File: config.mk
export PLATFORM = asap7
export DESIGN_NAME = fetch_stage_flat
export DESIGN_NICKNAME = d
export VERILOG_FILES = /design/src/rtl/fetch_stage_if.sv /design/src/rtl/fetch_stage.sv /design/src/flat_wrapper.sv
export SDC_FILE = /design/constraint.sdc
export NUM_CORES = 1
export LEC_CHECK = 0
export BUFFER_PORTS_ARGS = -buffer_cell BUFx2_ASAP7_75t_R
export CAP_MARGIN = 25
export CORE_MARGIN = 1.5
export CORE_UTILIZATION = 45
export CORNER = BC
export CTS_BUF_LIST = BUFx4_ASAP7_75t_R BUFx8_ASAP7_75t_R
export DETAILED_ROUTE_END_ITERATION = 10
export GPL_TIMING_DRIVEN = 1
export PLACE_DENSITY = 0.81
export SLEW_MARGIN = 20
export SYNTH_ARGS = -nofsm -noshare
export SYNTH_HDL_FRONTEND = slang
export SYNTH_SLANG_ARGS = --single-unit
File: constraint.sdc
# times in ps, capacitances in fF
create_clock -name clk -period 580 [get_ports clk]
set_clock_uncertainty 10 [all_clocks]
set_input_delay 87 -clock clk [delete_from_list [all_inputs] [get_ports clk]]
set_output_delay 87 -clock clk [all_outputs]
set_load 1 [all_outputs]
File: src/rtl/fetch_stage_if.sv
// Fetch-stage bus: hazard/redirect controls in, instruction memory port, and
// the IF/ID register contents handed to decode.
interface fetch_stage_if;
  logic        stall;
  logic        flush;
  logic [15:0] branch_target;
  logic        halt_in;
  logic [15:0] imem_addr;
  logic        imem_rd_en;
  logic [15:0] imem_data;
  logic [15:0] inst;
  logic [15:0] pc_out;
  logic [15:0] pc_plus1;
  logic        inst_valid;
  logic        halted;
  logic [31:0] fetch_cnt;
  logic [15:0] flush_cnt;

  modport master (
    input  stall, flush, branch_target, halt_in, imem_data,
    output imem_addr, imem_rd_en, inst, pc_out, pc_plus1, inst_valid,
           halted, fetch_cnt, flush_cnt
  );

  modport slave (
    output stall, flush, branch_target, halt_in, imem_data,
    input  imem_addr, imem_rd_en, inst, pc_out, pc_plus1, inst_valid,
           halted, fetch_cnt, flush_cnt
  );
endinterface

File: src/rtl/fetch_stage.sv
// Instruction fetch stage: PC, IF/ID register and RUN/HALTED control.
// Optional performance counters are built when FETCH_PERF_CNT_EN is defined.
module fetch_stage #(
  parameter logic [15:0] RESET_PC = 16'h0000,
  parameter logic [15:0] NOP_INST = 16'h0000
) (
  input  logic          clk,
  input  logic          rst_n,
  fetch_stage_if.master bus
);

  typedef enum logic {RUN, HALTED} state_t;

  state_t      state_q, state_d;
  logic [15:0] pc_q, pc_d;
  logic [15:0] inst_q, inst_d;
  logic [15:0] pc_out_q, pc_out_d;
  logic [15:0] pc_plus1_q, pc_plus1_d;
  logic        inst_valid_q, inst_valid_d;
  logic        fetch_inc;
  logic        flush_inc;
  logic [15:0] pc_inc;

  assign pc_inc = pc_q + 16'd1;

  // Priority: flush (older branch) > HALT in RUN > stall > normal advance.
  always_comb begin
    state_d      = state_q;
    pc_d         = pc_q;
    inst_d       = inst_q;
    pc_out_d     = pc_out_q;
    pc_plus1_d   = pc_plus1_q;
    inst_valid_d = inst_valid_q;
    fetch_inc    = 1'b0;
    flush_inc    = 1'b0;

    if (bus.flush) begin
      state_d      = RUN;
      pc_d         = bus.branch_target;
      inst_d       = NOP_INST;
      inst_valid_d = 1'b0;
      flush_inc    = 1'b1;
    end else if (state_q == RUN) begin
      if (bus.halt_in && inst_valid_q) begin
        state_d      = HALTED;
        inst_d       = NOP_INST;
        inst_valid_d = 1'b0;
      end else if (!bus.stall) begin
        pc_d         = pc_inc;
        inst_d       = bus.imem_data;
        pc_out_d     = pc_q;
        pc_plus1_d   = pc_inc;
        inst_valid_d = 1'b1;
        fetch_inc    = 1'b1;
      end
    end
  end

  always_ff @(posedge clk) begin
    if (!rst_n) begin
      state_q      <= RUN;
      pc_q         <= RESET_PC;
      inst_q       <= NOP_INST;
      pc_out_q     <= RESET_PC;
      pc_plus1_q   <= RESET_PC + 16'd1;
      inst_valid_q <= 1'b0;
    end else begin
      state_q      <= state_d;
      pc_q         <= pc_d;
      inst_q       <= inst_d;
      pc_out_q     <= pc_out_d;
      pc_plus1_q   <= pc_plus1_d;
      inst_valid_q <= inst_valid_d;
    end
  end

`ifdef FETCH_PERF_CNT_EN
  logic [31:0] fetch_cnt_q, fetch_cnt_d;
  logic [15:0] flush_cnt_q, flush_cnt_d;

  // Saturating counters: hold at all-ones instead of wrapping.
  always_comb begin
    fetch_cnt_d = fetch_cnt_q;
    flush_cnt_d = flush_cnt_q;
    if (fetch_inc && (fetch_cnt_q != '1)) fetch_cnt_d = fetch_cnt_q + 32'd1;
    if (flush_inc && (flush_cnt_q != '1)) flush_cnt_d = flush_cnt_q + 16'd1;
  end

  always_ff @(posedge clk) begin
    if (!rst_n) begin
      fetch_cnt_q <= '0;
      flush_cnt_q <= '0;
    end else begin
      fetch_cnt_q <= fetch_cnt_d;
      flush_cnt_q <= flush_cnt_d;
    end
  end

  assign bus.fetch_cnt = fetch_cnt_q;
  assign bus.flush_cnt = flush_cnt_q;
`else
  logic unused_inc;
  assign unused_inc    = fetch_inc ^ flush_inc;
  assign bus.fetch_cnt = '0;
  assign bus.flush_cnt = '0;
`endif

  assign bus.imem_addr  = pc_q;
  assign bus.imem_rd_en = ((state_q == RUN) && !bus.stall) || bus.flush;
  assign bus.inst       = inst_q;
  assign bus.pc_out     = pc_out_q;
  assign bus.pc_plus1   = pc_plus1_q;
  assign bus.inst_valid = inst_valid_q;
  assign bus.halted     = (state_q == HALTED);

endmodule

File: src/flat_wrapper.sv
// flat-port wrapper written by rule: the top's interface ports become plain ports
module fetch_stage_flat 
#(
  parameter logic [15:0] RESET_PC = 16'h0000,
  parameter logic [15:0] NOP_INST = 16'h0000
)
  (clk, rst_n, bus_stall, bus_flush, bus_branch_target, bus_halt_in, bus_imem_data, bus_imem_addr, bus_imem_rd_en, bus_inst, bus_pc_out, bus_pc_plus1, bus_inst_valid, bus_halted, bus_fetch_cnt, bus_flush_cnt);
  fetch_stage_if bus_i ();
  input  logic clk;
  input  logic rst_n;
  input wire logic [$bits(bus_i.stall)-1:0] bus_stall;
  input wire logic [$bits(bus_i.flush)-1:0] bus_flush;
  input wire logic [$bits(bus_i.branch_target)-1:0] bus_branch_target;
  input wire logic [$bits(bus_i.halt_in)-1:0] bus_halt_in;
  input wire logic [$bits(bus_i.imem_data)-1:0] bus_imem_data;
  output wire logic [$bits(bus_i.imem_addr)-1:0] bus_imem_addr;
  output wire logic [$bits(bus_i.imem_rd_en)-1:0] bus_imem_rd_en;
  output wire logic [$bits(bus_i.inst)-1:0] bus_inst;
  output wire logic [$bits(bus_i.pc_out)-1:0] bus_pc_out;
  output wire logic [$bits(bus_i.pc_plus1)-1:0] bus_pc_plus1;
  output wire logic [$bits(bus_i.inst_valid)-1:0] bus_inst_valid;
  output wire logic [$bits(bus_i.halted)-1:0] bus_halted;
  output wire logic [$bits(bus_i.fetch_cnt)-1:0] bus_fetch_cnt;
  output wire logic [$bits(bus_i.flush_cnt)-1:0] bus_flush_cnt;
  assign bus_i.stall = bus_stall;
  assign bus_i.flush = bus_flush;
  assign bus_i.branch_target = bus_branch_target;
  assign bus_i.halt_in = bus_halt_in;
  assign bus_i.imem_data = bus_imem_data;
  assign bus_imem_addr = bus_i.imem_addr;
  assign bus_imem_rd_en = bus_i.imem_rd_en;
  assign bus_inst = bus_i.inst;
  assign bus_pc_out = bus_i.pc_out;
  assign bus_pc_plus1 = bus_i.pc_plus1;
  assign bus_inst_valid = bus_i.inst_valid;
  assign bus_halted = bus_i.halted;
  assign bus_fetch_cnt = bus_i.fetch_cnt;
  assign bus_flush_cnt = bus_i.flush_cnt;
  fetch_stage #(.RESET_PC(RESET_PC), .NOP_INST(NOP_INST)) u_core (.clk(clk), .rst_n(rst_n), .bus(bus_i));
endmodule
# Word level (Yosys, flattened, before mapping)
# Cells that the tools add are included.
# totals
register_bits	66
in_bits	37
out_inout_bits	115
elab_cells	34
# op_classes
add_sub_neg	1
eq_ne	4
n_mux	10
n_bitwise	5
n_reduce_logical	8
# op_table
operator	count
$mux 16	6
$add 16x1->16 const B	1
$not 1->1	5
$mux 1	4
$ne 2x1->1 const B	2
$ne 2x2->1 const B	2
$reduce_and 4->1	1
$reduce_and 3->1	1
$logic_and 1x1->1	2
$reduce_and 2->1	1
$reduce_or 2->1	1
$logic_not 1->1	1
$logic_or 1x1->1	1

# Depth between registers and ports, before layout
# Gate-level depths: netlist (run 1).
# logic_depth
ltp_word	5
depth_mapped	8
ltp_nobuf	5

# Worst setup path before layout (run 1)
# Ideal clock, no wire load.
# synth_timing
path_kind	input port to output port
from	input port bus_flush
to	output port bus_imem_rd_en
arrival_ps	149.9
required_ps	483.0
slack_ps	333.1
cell_stages	3
path_buffers	2
path_cell_list	BUFx2 BUFx2 AO21x1
# synth_between
elab_chain_cells	1
# synth_lines
item	line_no	text
from (decl)	flat_wrapper.sv:12	input wire logic [$bits(bus_i.flush)-1:0] bus_flush;
$logic_or 1x1->1	fetch_stage.sv:109	assign bus.imem_rd_en = ((state_q == RUN) && !bus.stall) || bus.flush;
to (decl)	flat_wrapper.sv:17	output wire logic [$bits(bus_i.imem_rd_en)-1:0] bus_imem_rd_en;
# Every way passes these cells.

# Worst setup path after layout (run 1)
# layout_timing
from	input port bus_flush
to	register u_core.pc_plus1_q[6] (netlist: u_core.bus.pc_plus1[6])
# layout_between
elab_chain_cells	2
# layout_lines
item	line_no	text
$not 1->1 (no line)	n/a	
$reduce_and 4->1 (no line)	n/a	
to (signal assigned)	fetch_stage.sv:65	pc_plus1_q <= RESET_PC + 16'd1;
to (signal assigned)	fetch_stage.sv:72	pc_plus1_q <= pc_plus1_d;
to (decl)	fetch_stage.sv:18	logic [15:0] pc_plus1_q, pc_plus1_d;
# Every way passes these cells.
# A chain may end at the register's enable or synchronous reset.

==> flow_metrics.py, run 1 <==
metrics = {
    "run_status": {
        "outcome": "finished, final reports clean",
    },
    "final_layout": {
        "multi_input_comb_area_um2": 21.86,
        "drive_above_1_share": 0.3846,
        "syn_to_final_growth_pct": 15.51,
        "antenna_cells_inserted": 0,
        "post-route-cell-area_um2": 57.66,
        "final_net_count": 552,
        "nFillCells": 628,
        "stdcell_count": 596,
        "fin_util": 0.5365,
        "seqCellArea_um2": 19.25,
    },
    "cts": {
        "cts_resized": 0,
        "cts_tree": "done",
        "cts_setup_buffers": 0,
        "clockRootBuffer": "BUFx4",
        "cts_buffer_depth": 2,
        "htreeDepth": 3,
        "clkSlewWorstSetupHoldPaths_ps": 16,
        "numCtsBuffers": 9,
        "clkSinkCount": 66,
        "postCtsHoldBufs": 0,
        "clock_latency_ps": 47,
    },
    "logic_synthesis": {
        "synth_top_flop_cell": "DFFHQNx1",
        "yosysWarnings": 1,
        "syn_area_um2": 49.92,
        "ys_seq_elements": 66,
        "ys_types": 28,
        "netlist_top_cells_area": "DFFHQNx1, BUFx2, INVx1",
        "ys_async_sr_fraction": 0,
        "synth_commonest_cells": "BUFx2, INVx1, DFFHQNx1",
        "synth_top_area_share": 0.3855,
        "syn_avg_cell_area_um2": 0.1164,
        "seq_area_frac_synth": 0.3855,
        "yosysTopAreaCell": "DFFHQNx1",
        "synthCells": 429,
    },
    "routing": {
        "wire_per_inst_um": 1.926,
        "route.detailed.drc": 0,
        "ant_nets": 0,
        "m3_length_um": 523,
        "wl_m2_um": 418,
        "m4_length_um": 124,
        "drt_iter0_markers": 105,
        "dr.pass1.iters": 4,
        "via_per_inst": 6.253,
        "vias": 3727,
        "wirelength_um": 1148,
    },
    "sta": {
        "drv_slew": 0,
        "finalCritPeriodShare": 0.5646,
        "setup_viol": 0,
        "worst_slew_pin_slew_ps": 158.6,
        "rsz0062_at_grt": "false",
        "whs_ps": 35.49,
        "finalCriticalPeriod_ps": 327.5,
        "fmaxAchievable_mhz": 3054,
        "fin_setup_tns_ps": 0,
        "max_slew_margin": 0.5044,
        "finalHoldViolCount": 0,
        "setup_ws_ps": 252.5,
    },
    "critical_path": {
        "start_kind": "input pin",
        "cpMaxStageDelayCell": "NAND2x1",
        "crit_type": "in -> reg",
        "required_ps": 608,
        "slowest_delay_ps": 97,
        "crit_path_end_kind": "flip-flop",
        "critPathMaxFanout": 30,
        "critPathBufInv": 2,
        "crit_chain": "BUFx2 > INVx1 > NAND2x1 > AND2x2 > OA21x2",
        "crit_family": "simple AND/OR/NAND/NOR gates",
        "critPathArrivalTime_ps": 355,
    },
    "power": {
        "power_density_mw_per_mm2": 6640,
        "p_total_mw": 0.3829,
        "pwr-share-comb": 0.181,
        "p_sw_mw": 0.1066,
        "p_seq_frac": 0.492,
        "power_leakage_nw": 33.62,
        "ir_drop_uv": 2612,
        "clkPwrFrac": 0.327,
        "switching_share": 0.2785,
        "p_int_mw": 0.2762,
    },
    "floorplanning": {
        "core_um2": 107.5,
        "dieArea_um2": 183.1,
        "die_w_um": 13.53,
        "initial_utilization": 0.4645,
        "floorplan.rows": 38,
        "dieHeight_um": 13.53,
        "ios": 152,
    },
    "global_routing": {
        "grt_use_total": 0.07584,
        "grt_pass1_vias": 3646,
        "grt_max_degree": 53,
        "gr-total-overflow": 0,
        "grt_pass1_wl_um": 1768,
    },
    "place": {
        "place_congestion": 0.5200,
        "place_inst": 580,
        "hpwl_um": 880.2,
        "io_buffers": 103,
        "placed_area_um2": 55.99,
        "place_ws_ps": 203.9,
    },
    "job": {
        "maxCapViolCount": 0,
    },
    "worst_hold_path": {
        "hold_class": "reg -> reg",
    },
}
==> sequential cells by signal, indices dropped and copies added, names as in the netlist <==
name                   flops
u_core.bus.pc_plus1       16
u_core.bus.halted          1
u_core.bus.inst_valid      1
u_core.bus.imem_addr      16
u_core.bus.inst           16
u_core.bus.pc_out         16
==> worst register-to-register path, stage delays in order (launching register included) <==
cell,delay (ps)
DFFHQNx1,46
OA211x2,76
NAND2x1,106
AND2x2,38
OA21x2,15
==> power groups by stage <==
stage,sequential [mW],clock [mW],combinational [mW]
CTS,0.188,0.126,0.0694
global placement,0.194,0,0.0685
floorplan,0.193,0,0.0592
finish,0.188,0.125,0.0693
global route,0.189,0.131,0.0735
detailed placement,0.194,0,0.0691
==> layer usage <==
metal	GRT usage	up-vias	part of all wire
M1	-	1468	-
M3	0.1458	285	0.46
M6	0	0	0
M7	0	-	0
M4	0.03214	100	0.11
M5	0.03931	0	0.071
M2	0.1555	1874	0.36
==> worst paths after layout <==
path | from | endpoint | slack [ps] | cells past startpoint
max | bus_flush | u_core.bus.pc_plus1[6] | 253 | 5
min | u_core.bus.pc_plus1[0] | u_core.bus.pc_plus1[0] | 35 | 2
max reg2reg | u_core.bus.halted | u_core.bus.pc_plus1[6] | 281 | 4
min reg2reg | u_core.bus.pc_plus1[0] | u_core.bus.pc_plus1[0] | 35 | 2
==> logic make-up (layout without fill, tap and decap cells) <==
| group | Yosys count | after routing | share of synthesized area |
|---|---|---|---|
| buf+inv | 145 | 189 | 0.1758 |
| flops | 66 | 66 | 0.3855 |
| simple gates | 106 | 106 | 0.1904 |
| xor+xnor | 6 | 6 | 0.01957 |
| compound gates | 105 | 105 | 0.2278 |
| other cells | 1 | 48 | 0.0008762 |
==> area by class of cell <==
cell class	count	area share
inverter	70	0.05310
multi-input combinational	217	0.3790
tap	76	0.03843
clock inverter	4	0.005310
sequential	66	0.3338
clock buffer	12	0.02377
tie	48	0.03641
timing repair buffer	103	0.1302
==> cell usage in the layout, fill, tap and decap left out, drive strengths merged <==
cell    instances
NOR2           26
INV            74
OAI21           6
XNOR2           5
OR4             8
AO22            8
AND2           18
XOR2            1
TIELO          48
DFFHQN         66
AND3           13
OR5             1
OR3             7
BUF           115
AO32           13
NAND2          27
AO211           2
OA211          22
OA21           24
AO21           30
OR2             6
No activity file was read; power rests on OpenSTA's default activity.
==> inputs of run 2 (changes only) <==
clock period = 313 ps   (was 580 ps; I/O delays follow)
==> run 2 against run 1 <==
Against the previous run: via count is 2.1% higher; cell count grew 1.0%; critical path depth stayed put; total power increased by 82%; count of clock-buffer cells in the layout rose by 1; wire length grew 0.52%.
==> flow_metrics.py, run 2 (same netlist as run 1, synthesis figures left out) <==
metrics = {
    "run_status": {
        "outcome": "finished, final reports clean",
    },
    "cts": {
        "cts_buffer_depth": 2,
        "numCtsBuffers": 9,
        "cts_setup_buffers": 0,
        "clkSinkCount": 66,
        "cts_resized": 0,
        "postCtsHoldBufs": 0,
        "cts_tree": "done",
        "clkSlewWorstSetupHoldPaths_ps": 16,
        "htreeDepth": 3,
        "clockRootBuffer": "BUFx4",
        "clock_latency_ps": 45,
    },
    "floorplanning": {
        "core_um2": 107.5,
        "die_w_um": 13.53,
        "dieArea_um2": 183.1,
        "initial_utilization": 0.4645,
        "ios": 152,
        "dieHeight_um": 13.53,
        "floorplan.rows": 38,
    },
    "power": {
        "power_leakage_nw": 33.92,
        "ir_drop_uv": 3821,
        "p_total_mw": 0.6985,
        "power_density_mw_per_mm2": 12020,
    },
    "routing": {
        "via_per_inst": 6.321,
        "route.detailed.drc": 0,
        "ant_nets": 0,
        "drt_iter0_markers": 84,
        "wirelength_um": 1154,
        "vias": 3805,
        "wire_per_inst_um": 1.917,
        "dr.pass1.iters": 4,
    },
    "critical_path": {
        "crit_chain": "OR4x1 > OR2x2 > OR5x1 > XNOR2x1 > AO32x1",
        "r2r_cells": 5,
        "critPathArrivalTime_ps": 270,
        "critPathMaxFanout": 9,
        "r2r_setup_slack_ps": 77,
        "start_kind": "flip-flop",
        "crit_path_end_kind": "flip-flop",
        "rr_startpoint": "u_core.bus.imem_addr[0]",
        "required_ps": 348,
        "r2r_end": "u_core.bus.imem_addr[15]",
        "cpMaxStageDelayCell": "DFFHQNx1",
        "crit_type": "reg -> reg",
        "slowest_delay_ps": 54,
    },
    "worst_hold_path": {
        "hold_class": "in -> reg",
        "worstHoldEndpoint": "u_core.bus.imem_addr[7]",
        "hp-start": "bus_branch_target[7]",
        "holdPathStages": 2,
    },
    "final_layout": {
        "final_common_cell": "BUFx2",
        "nFillCells": 614,
        "final_cell_mix": "BUFx2, INVx1, DFFHQNx1",
        "multi_input_comb_area_um2": 21.86,
        "drive_above_1_share": 0.3916,
        "final_net_count": 558,
        "stdcell_count": 602,
        "post-route-cell-area_um2": 58.09,
        "seqCellArea_um2": 19.25,
        "syn_to_final_growth_pct": 16.35,
        "antenna_cells_inserted": 0,
    },
    "place": {
        "place_congestion": 0.5338,
        "io_buffers": 103,
        "place_inst": 586,
        "hpwl_um": 890.5,
        "placed_area_um2": 56.51,
    },
    "sta": {
        "finalCritPeriodShare": 0.7535,
        "finalHoldViolCount": 0,
        "max_slew_margin": 0.6036,
        "setup_viol": 0,
        "whs_ps": 7.453,
        "drv_slew": 0,
        "worst_slew_pin_slew_ps": 126.9,
        "fmaxAchievable_mhz": 4240,
        "rsz0062_at_grt": "false",
        "finalCriticalPeriod_ps": 235.8,
        "fin_setup_tns_ps": 0,
    },
    "global_routing": {
        "grt_max_degree": 30,
        "grt_pass1_vias": 3585,
        "grt_use_total": 0.07598,
        "gr-total-overflow": 0,
        "grt_pass1_wl_um": 1772,
    },
    "job": {
        "maxCapViolCount": 0,
    },
}
-- run 2: through the flow --
stage | utilization | setup slack, ps
2_1_floorplan | - | 87.17
3_3_place_gp | 0.5258 | 79.64
3_5_place_dp | 0.5258 | 75.49
4_1_cts | 0.5404 | 79.68
5_1_grt | 0.5404 | 72.66
6_report | 0.5404 | 77.17
-- run 2: power by group --
group	leakage (nW)	total (mW)	internal (mW)	switching, mW
sequential	10.7	0.349	0.337	0.0122
combinational	22.0	0.130	0.0646	0.0655
clock	1.16	0.219	0.108	0.111
-- run 2: area by class of cell --
type | count | area share
tie | 48 | 0.03614
multi-input combinational | 217 | 0.3763
clock inverter | 3 | 0.003012
inverter | 70 | 0.05271
sequential | 66 | 0.3313
timing repair buffer | 109 | 0.1383
clock buffer | 13 | 0.02410
tap | 76 | 0.03815
-- run 2: metal layers --
metal	GRT usage	vias to the layer above	routed length [um]	part of all wire
M1	-	1480	-	-
M2	0.1641	1911	421	0.36
M3	0.1407	317	518	0.45
M4	0.03258	97	128	0.11
M5	0.03684	0	86	0.075
M6	0	0	0	0
M7	0	-	0	0
-- run 2: critical path: cells and delay by family, from the launching register on --
kind            cells  cell delay [ps]
compound gates      1               24
xor+xnor            1               19
flops               1               54
simple gates        3              125
-- run 2: how the worst max path moves through the flow --
stage / startpoint / endpoint / slack [ps] / depth (start not counted)
6_report: u_core.bus.imem_addr[0] / u_core.bus.imem_addr[15] / 77 / 5
3_5_place_dp: u_core.bus.imem_addr[0] / u_core.bus.pc_plus1[13] / 75 / 5
4_1_cts: u_core.bus.imem_addr[0] / u_core.bus.imem_addr[15] / 80 / 5
5_1_grt: u_core.bus.imem_addr[0] / u_core.bus.imem_addr[15] / 73 / 5
3_3_place_gp: u_core.bus.imem_addr[0] / u_core.bus.imem_addr[15] / 80 / 5
2_1_floorplan: u_core.bus.imem_addr[0] / u_core.bus.imem_addr[15] / 87 / 7
==> inputs of run 3 (changes only) <==
clock period = 230 ps   (was 313 ps; I/O delays follow)
==> run 3 against run 2 <==
Against the previous run: die area unchanged; design area increased by 2.3%; register-to-register slack got worse by 50 ps; sequential cell count unchanged; sequential power increased by 34%; critical path depth unchanged; via count increased by 2.1%; critical endpoint unchanged; largest cell class unchanged; highest routed layer unchanged.
==> flow_metrics.py, run 3 (same netlist as run 1, synthesis figures left out) <==
metrics = {
    "sta": {
        "fmaxAchievable_mhz": 4922,
        "setup_viol": 0,
        "finalCritPeriodShare": 0.8834,
        "drv_slew": 0,
        "finalHoldViolCount": 0,
        "rsz0062_at_grt": "false",
        "finalCriticalPeriod_ps": 203.2,
        "fin_setup_tns_ps": 0,
        "max_slew_margin": 0.5961,
        "worst_slew_pin_slew_ps": 129.2,
    },
    "cts": {
        "clkSlewWorstSetupHoldPaths_ps": 18,
        "clockRootBuffer": "BUFx4",
        "numCtsBuffers": 9,
        "clkSinkCount": 66,
        "clock_latency_ps": 47,
        "cts_tree": "done",
        "cts_buffer_depth": 2,
        "htreeDepth": 3,
    },
    "power": {
        "ir_drop_uv": 5258,
        "power_leakage_nw": 35.31,
        "power_density_mw_per_mm2": 16080,
    },
    "critical_path": {
        "crit_family": "simple AND/OR/NAND/NOR gates",
        "r2r_end": "u_core.bus.imem_addr[15]",
        "required_ps": 266,
        "r2r_cells": 5,
        "cp-endpoint": "u_core.bus.imem_addr[15]",
        "critPathArrivalTime_ps": 239,
        "cpMaxStageDelayCell": "DFFHQNx1",
        "crit_chain": "OR4x1 > OR2x2 > OR5x1 > XNOR2x1 > AO32x1",
        "rr_startpoint": "u_core.bus.imem_addr[2]",
        "r2r_setup_slack_ps": 27,
        "critPathMaxFanout": 8,
        "cp.depth": 5,
        "crit_path_end_kind": "flip-flop",
        "critPathBufInv": 0,
        "cp-startpoint": "u_core.bus.imem_addr[2]",
        "start_kind": "flip-flop",
        "crit_type": "reg -> reg",
        "slowest_delay_ps": 46,
    },
    "global_routing": {
        "globalRoutem4Util": 0.03105,
        "grt_pass1_wl_um": 1773,
        "grt_pass1_vias": 3602,
        "grt_use_total": 0.07616,
        "top_usage_layer": "M2",
        "grt_max_degree": 30,
        "grt_use_m2": 0.1595,
        "m3_usage": 0.1458,
        "gr-total-overflow": 0,
    },
    "routing": {
        "drt_iter0_markers": 70,
        "wirelength_um": 1185,
        "ant_nets": 0,
        "dr.pass1.iters": 4,
        "vias": 3885,
        "route.detailed.drc": 0,
        "wire_per_inst_um": 1.914,
        "via_per_inst": 6.276,
    },
    "worst_hold_path": {
        "hold_class": "in -> reg",
        "hp-start": "bus_branch_target[9]",
    },
    "final_layout": {
        "fin_util": 0.5529,
        "multi_input_comb_area_um2": 21.86,
        "final_common_cell": "BUFx2",
        "nFillCells": 614,
        "final_net_count": 575,
        "post-route-cell-area_um2": 59.43,
        "seqCellArea_um2": 19.25,
        "syn_to_final_growth_pct": 19.04,
        "drive_above_1_share": 0.4107,
        "final_cell_mix": "BUFx2, INVx1, DFFHQNx1",
        "antenna_cells_inserted": 0,
    },
    "run_status": {
        "outcome": "finished, final reports clean",
    },
    "place": {
        "place_congestion": 0.5321,
        "placed_area_um2": 57.39,
        "io_buffers": 103,
        "hpwl_um": 911.1,
    },
    "floorplanning": {
        "floorplan.rows": 38,
        "dieHeight_um": 13.53,
        "dieArea_um2": 183.1,
        "die_w_um": 13.53,
        "initial_utilization": 0.4645,
        "core_um2": 107.5,
        "ios": 152,
    },
    "job": {
        "maxCapViolCount": 0,
    },
}
## run 3: cell types whose count changed in the layout (fill, tap and decap cells not counted), sizes merged
cell | previous run | this run
INV | 73 | 76
BUF | 122 | 136
## run 3: worst min-delay path: stages
cell	delay, ps
BUFx2	11
AO22x1	14
AO32x1	13
## run 3: what timing repair did
action | CTS | global route
hold endpoints to repair | 2 | 5
hold buffers | 2 | 5
setup buffers | 0 | 0
resized for setup | 0 | 0
## run 3: metal layers
metal  vias up  routed length, um
M2        1974                442
M4          94                120
M1        1515                  -
M5           0                 85
M7           -                  0
M3         302                537
M6           0                  0
## run 3: layout make-up
cell class	instances	share of cell area
sequential	66	0.3238
clock inverter	6	0.008587
tie	48	0.03533
multi-input combinational	217	0.3678
tap	76	0.03729
timing repair buffer	126	0.1585
clock buffer	10	0.01717
inverter	70	0.05152
## run 3: how the worst min path moves through the flow
| stage | to | slack [ps] | depth (start not counted) |
|---|---|---|---|
| 2_1_floorplan | u_core.bus.imem_addr[7] | 31 | 1 |
| 3_3_place_gp | u_core.bus.pc_plus1[0] | 35 | 2 |
| 3_5_place_dp | u_core.bus.pc_plus1[0] | 35 | 2 |
| 4_1_cts | u_core.bus.imem_addr[13] | 0.4 | 3 |
| 5_1_grt | u_core.bus.imem_addr[10] | 0.4 | 3 |
| 6_report | u_core.bus.imem_addr[9] | 2 | 3 |
## run 3: power breakdown
| part | internal, mW | switching [mW] |
|---|---|---|
| Sequential | 0.458 | 0.0117 |
| Clock | 0.120 | 0.176 |
| Combinational | 0.0943 | 0.0959 |
## run 3: per-stage QoR
step	setup slack (ps)	hold WS (ps)	cells	total power, mW
3_5_place_dp	21.43	34.60	596	0.6718
6_report	26.83	2.496	619	0.9558
4_1_cts	26.54	0.4482	614	0.9555
3_3_place_gp	25.00	34.75	596	0.6700
2_1_floorplan	4.172	30.51	476	0.6358
5_1_grt	22.73	0.3607	619	0.9833
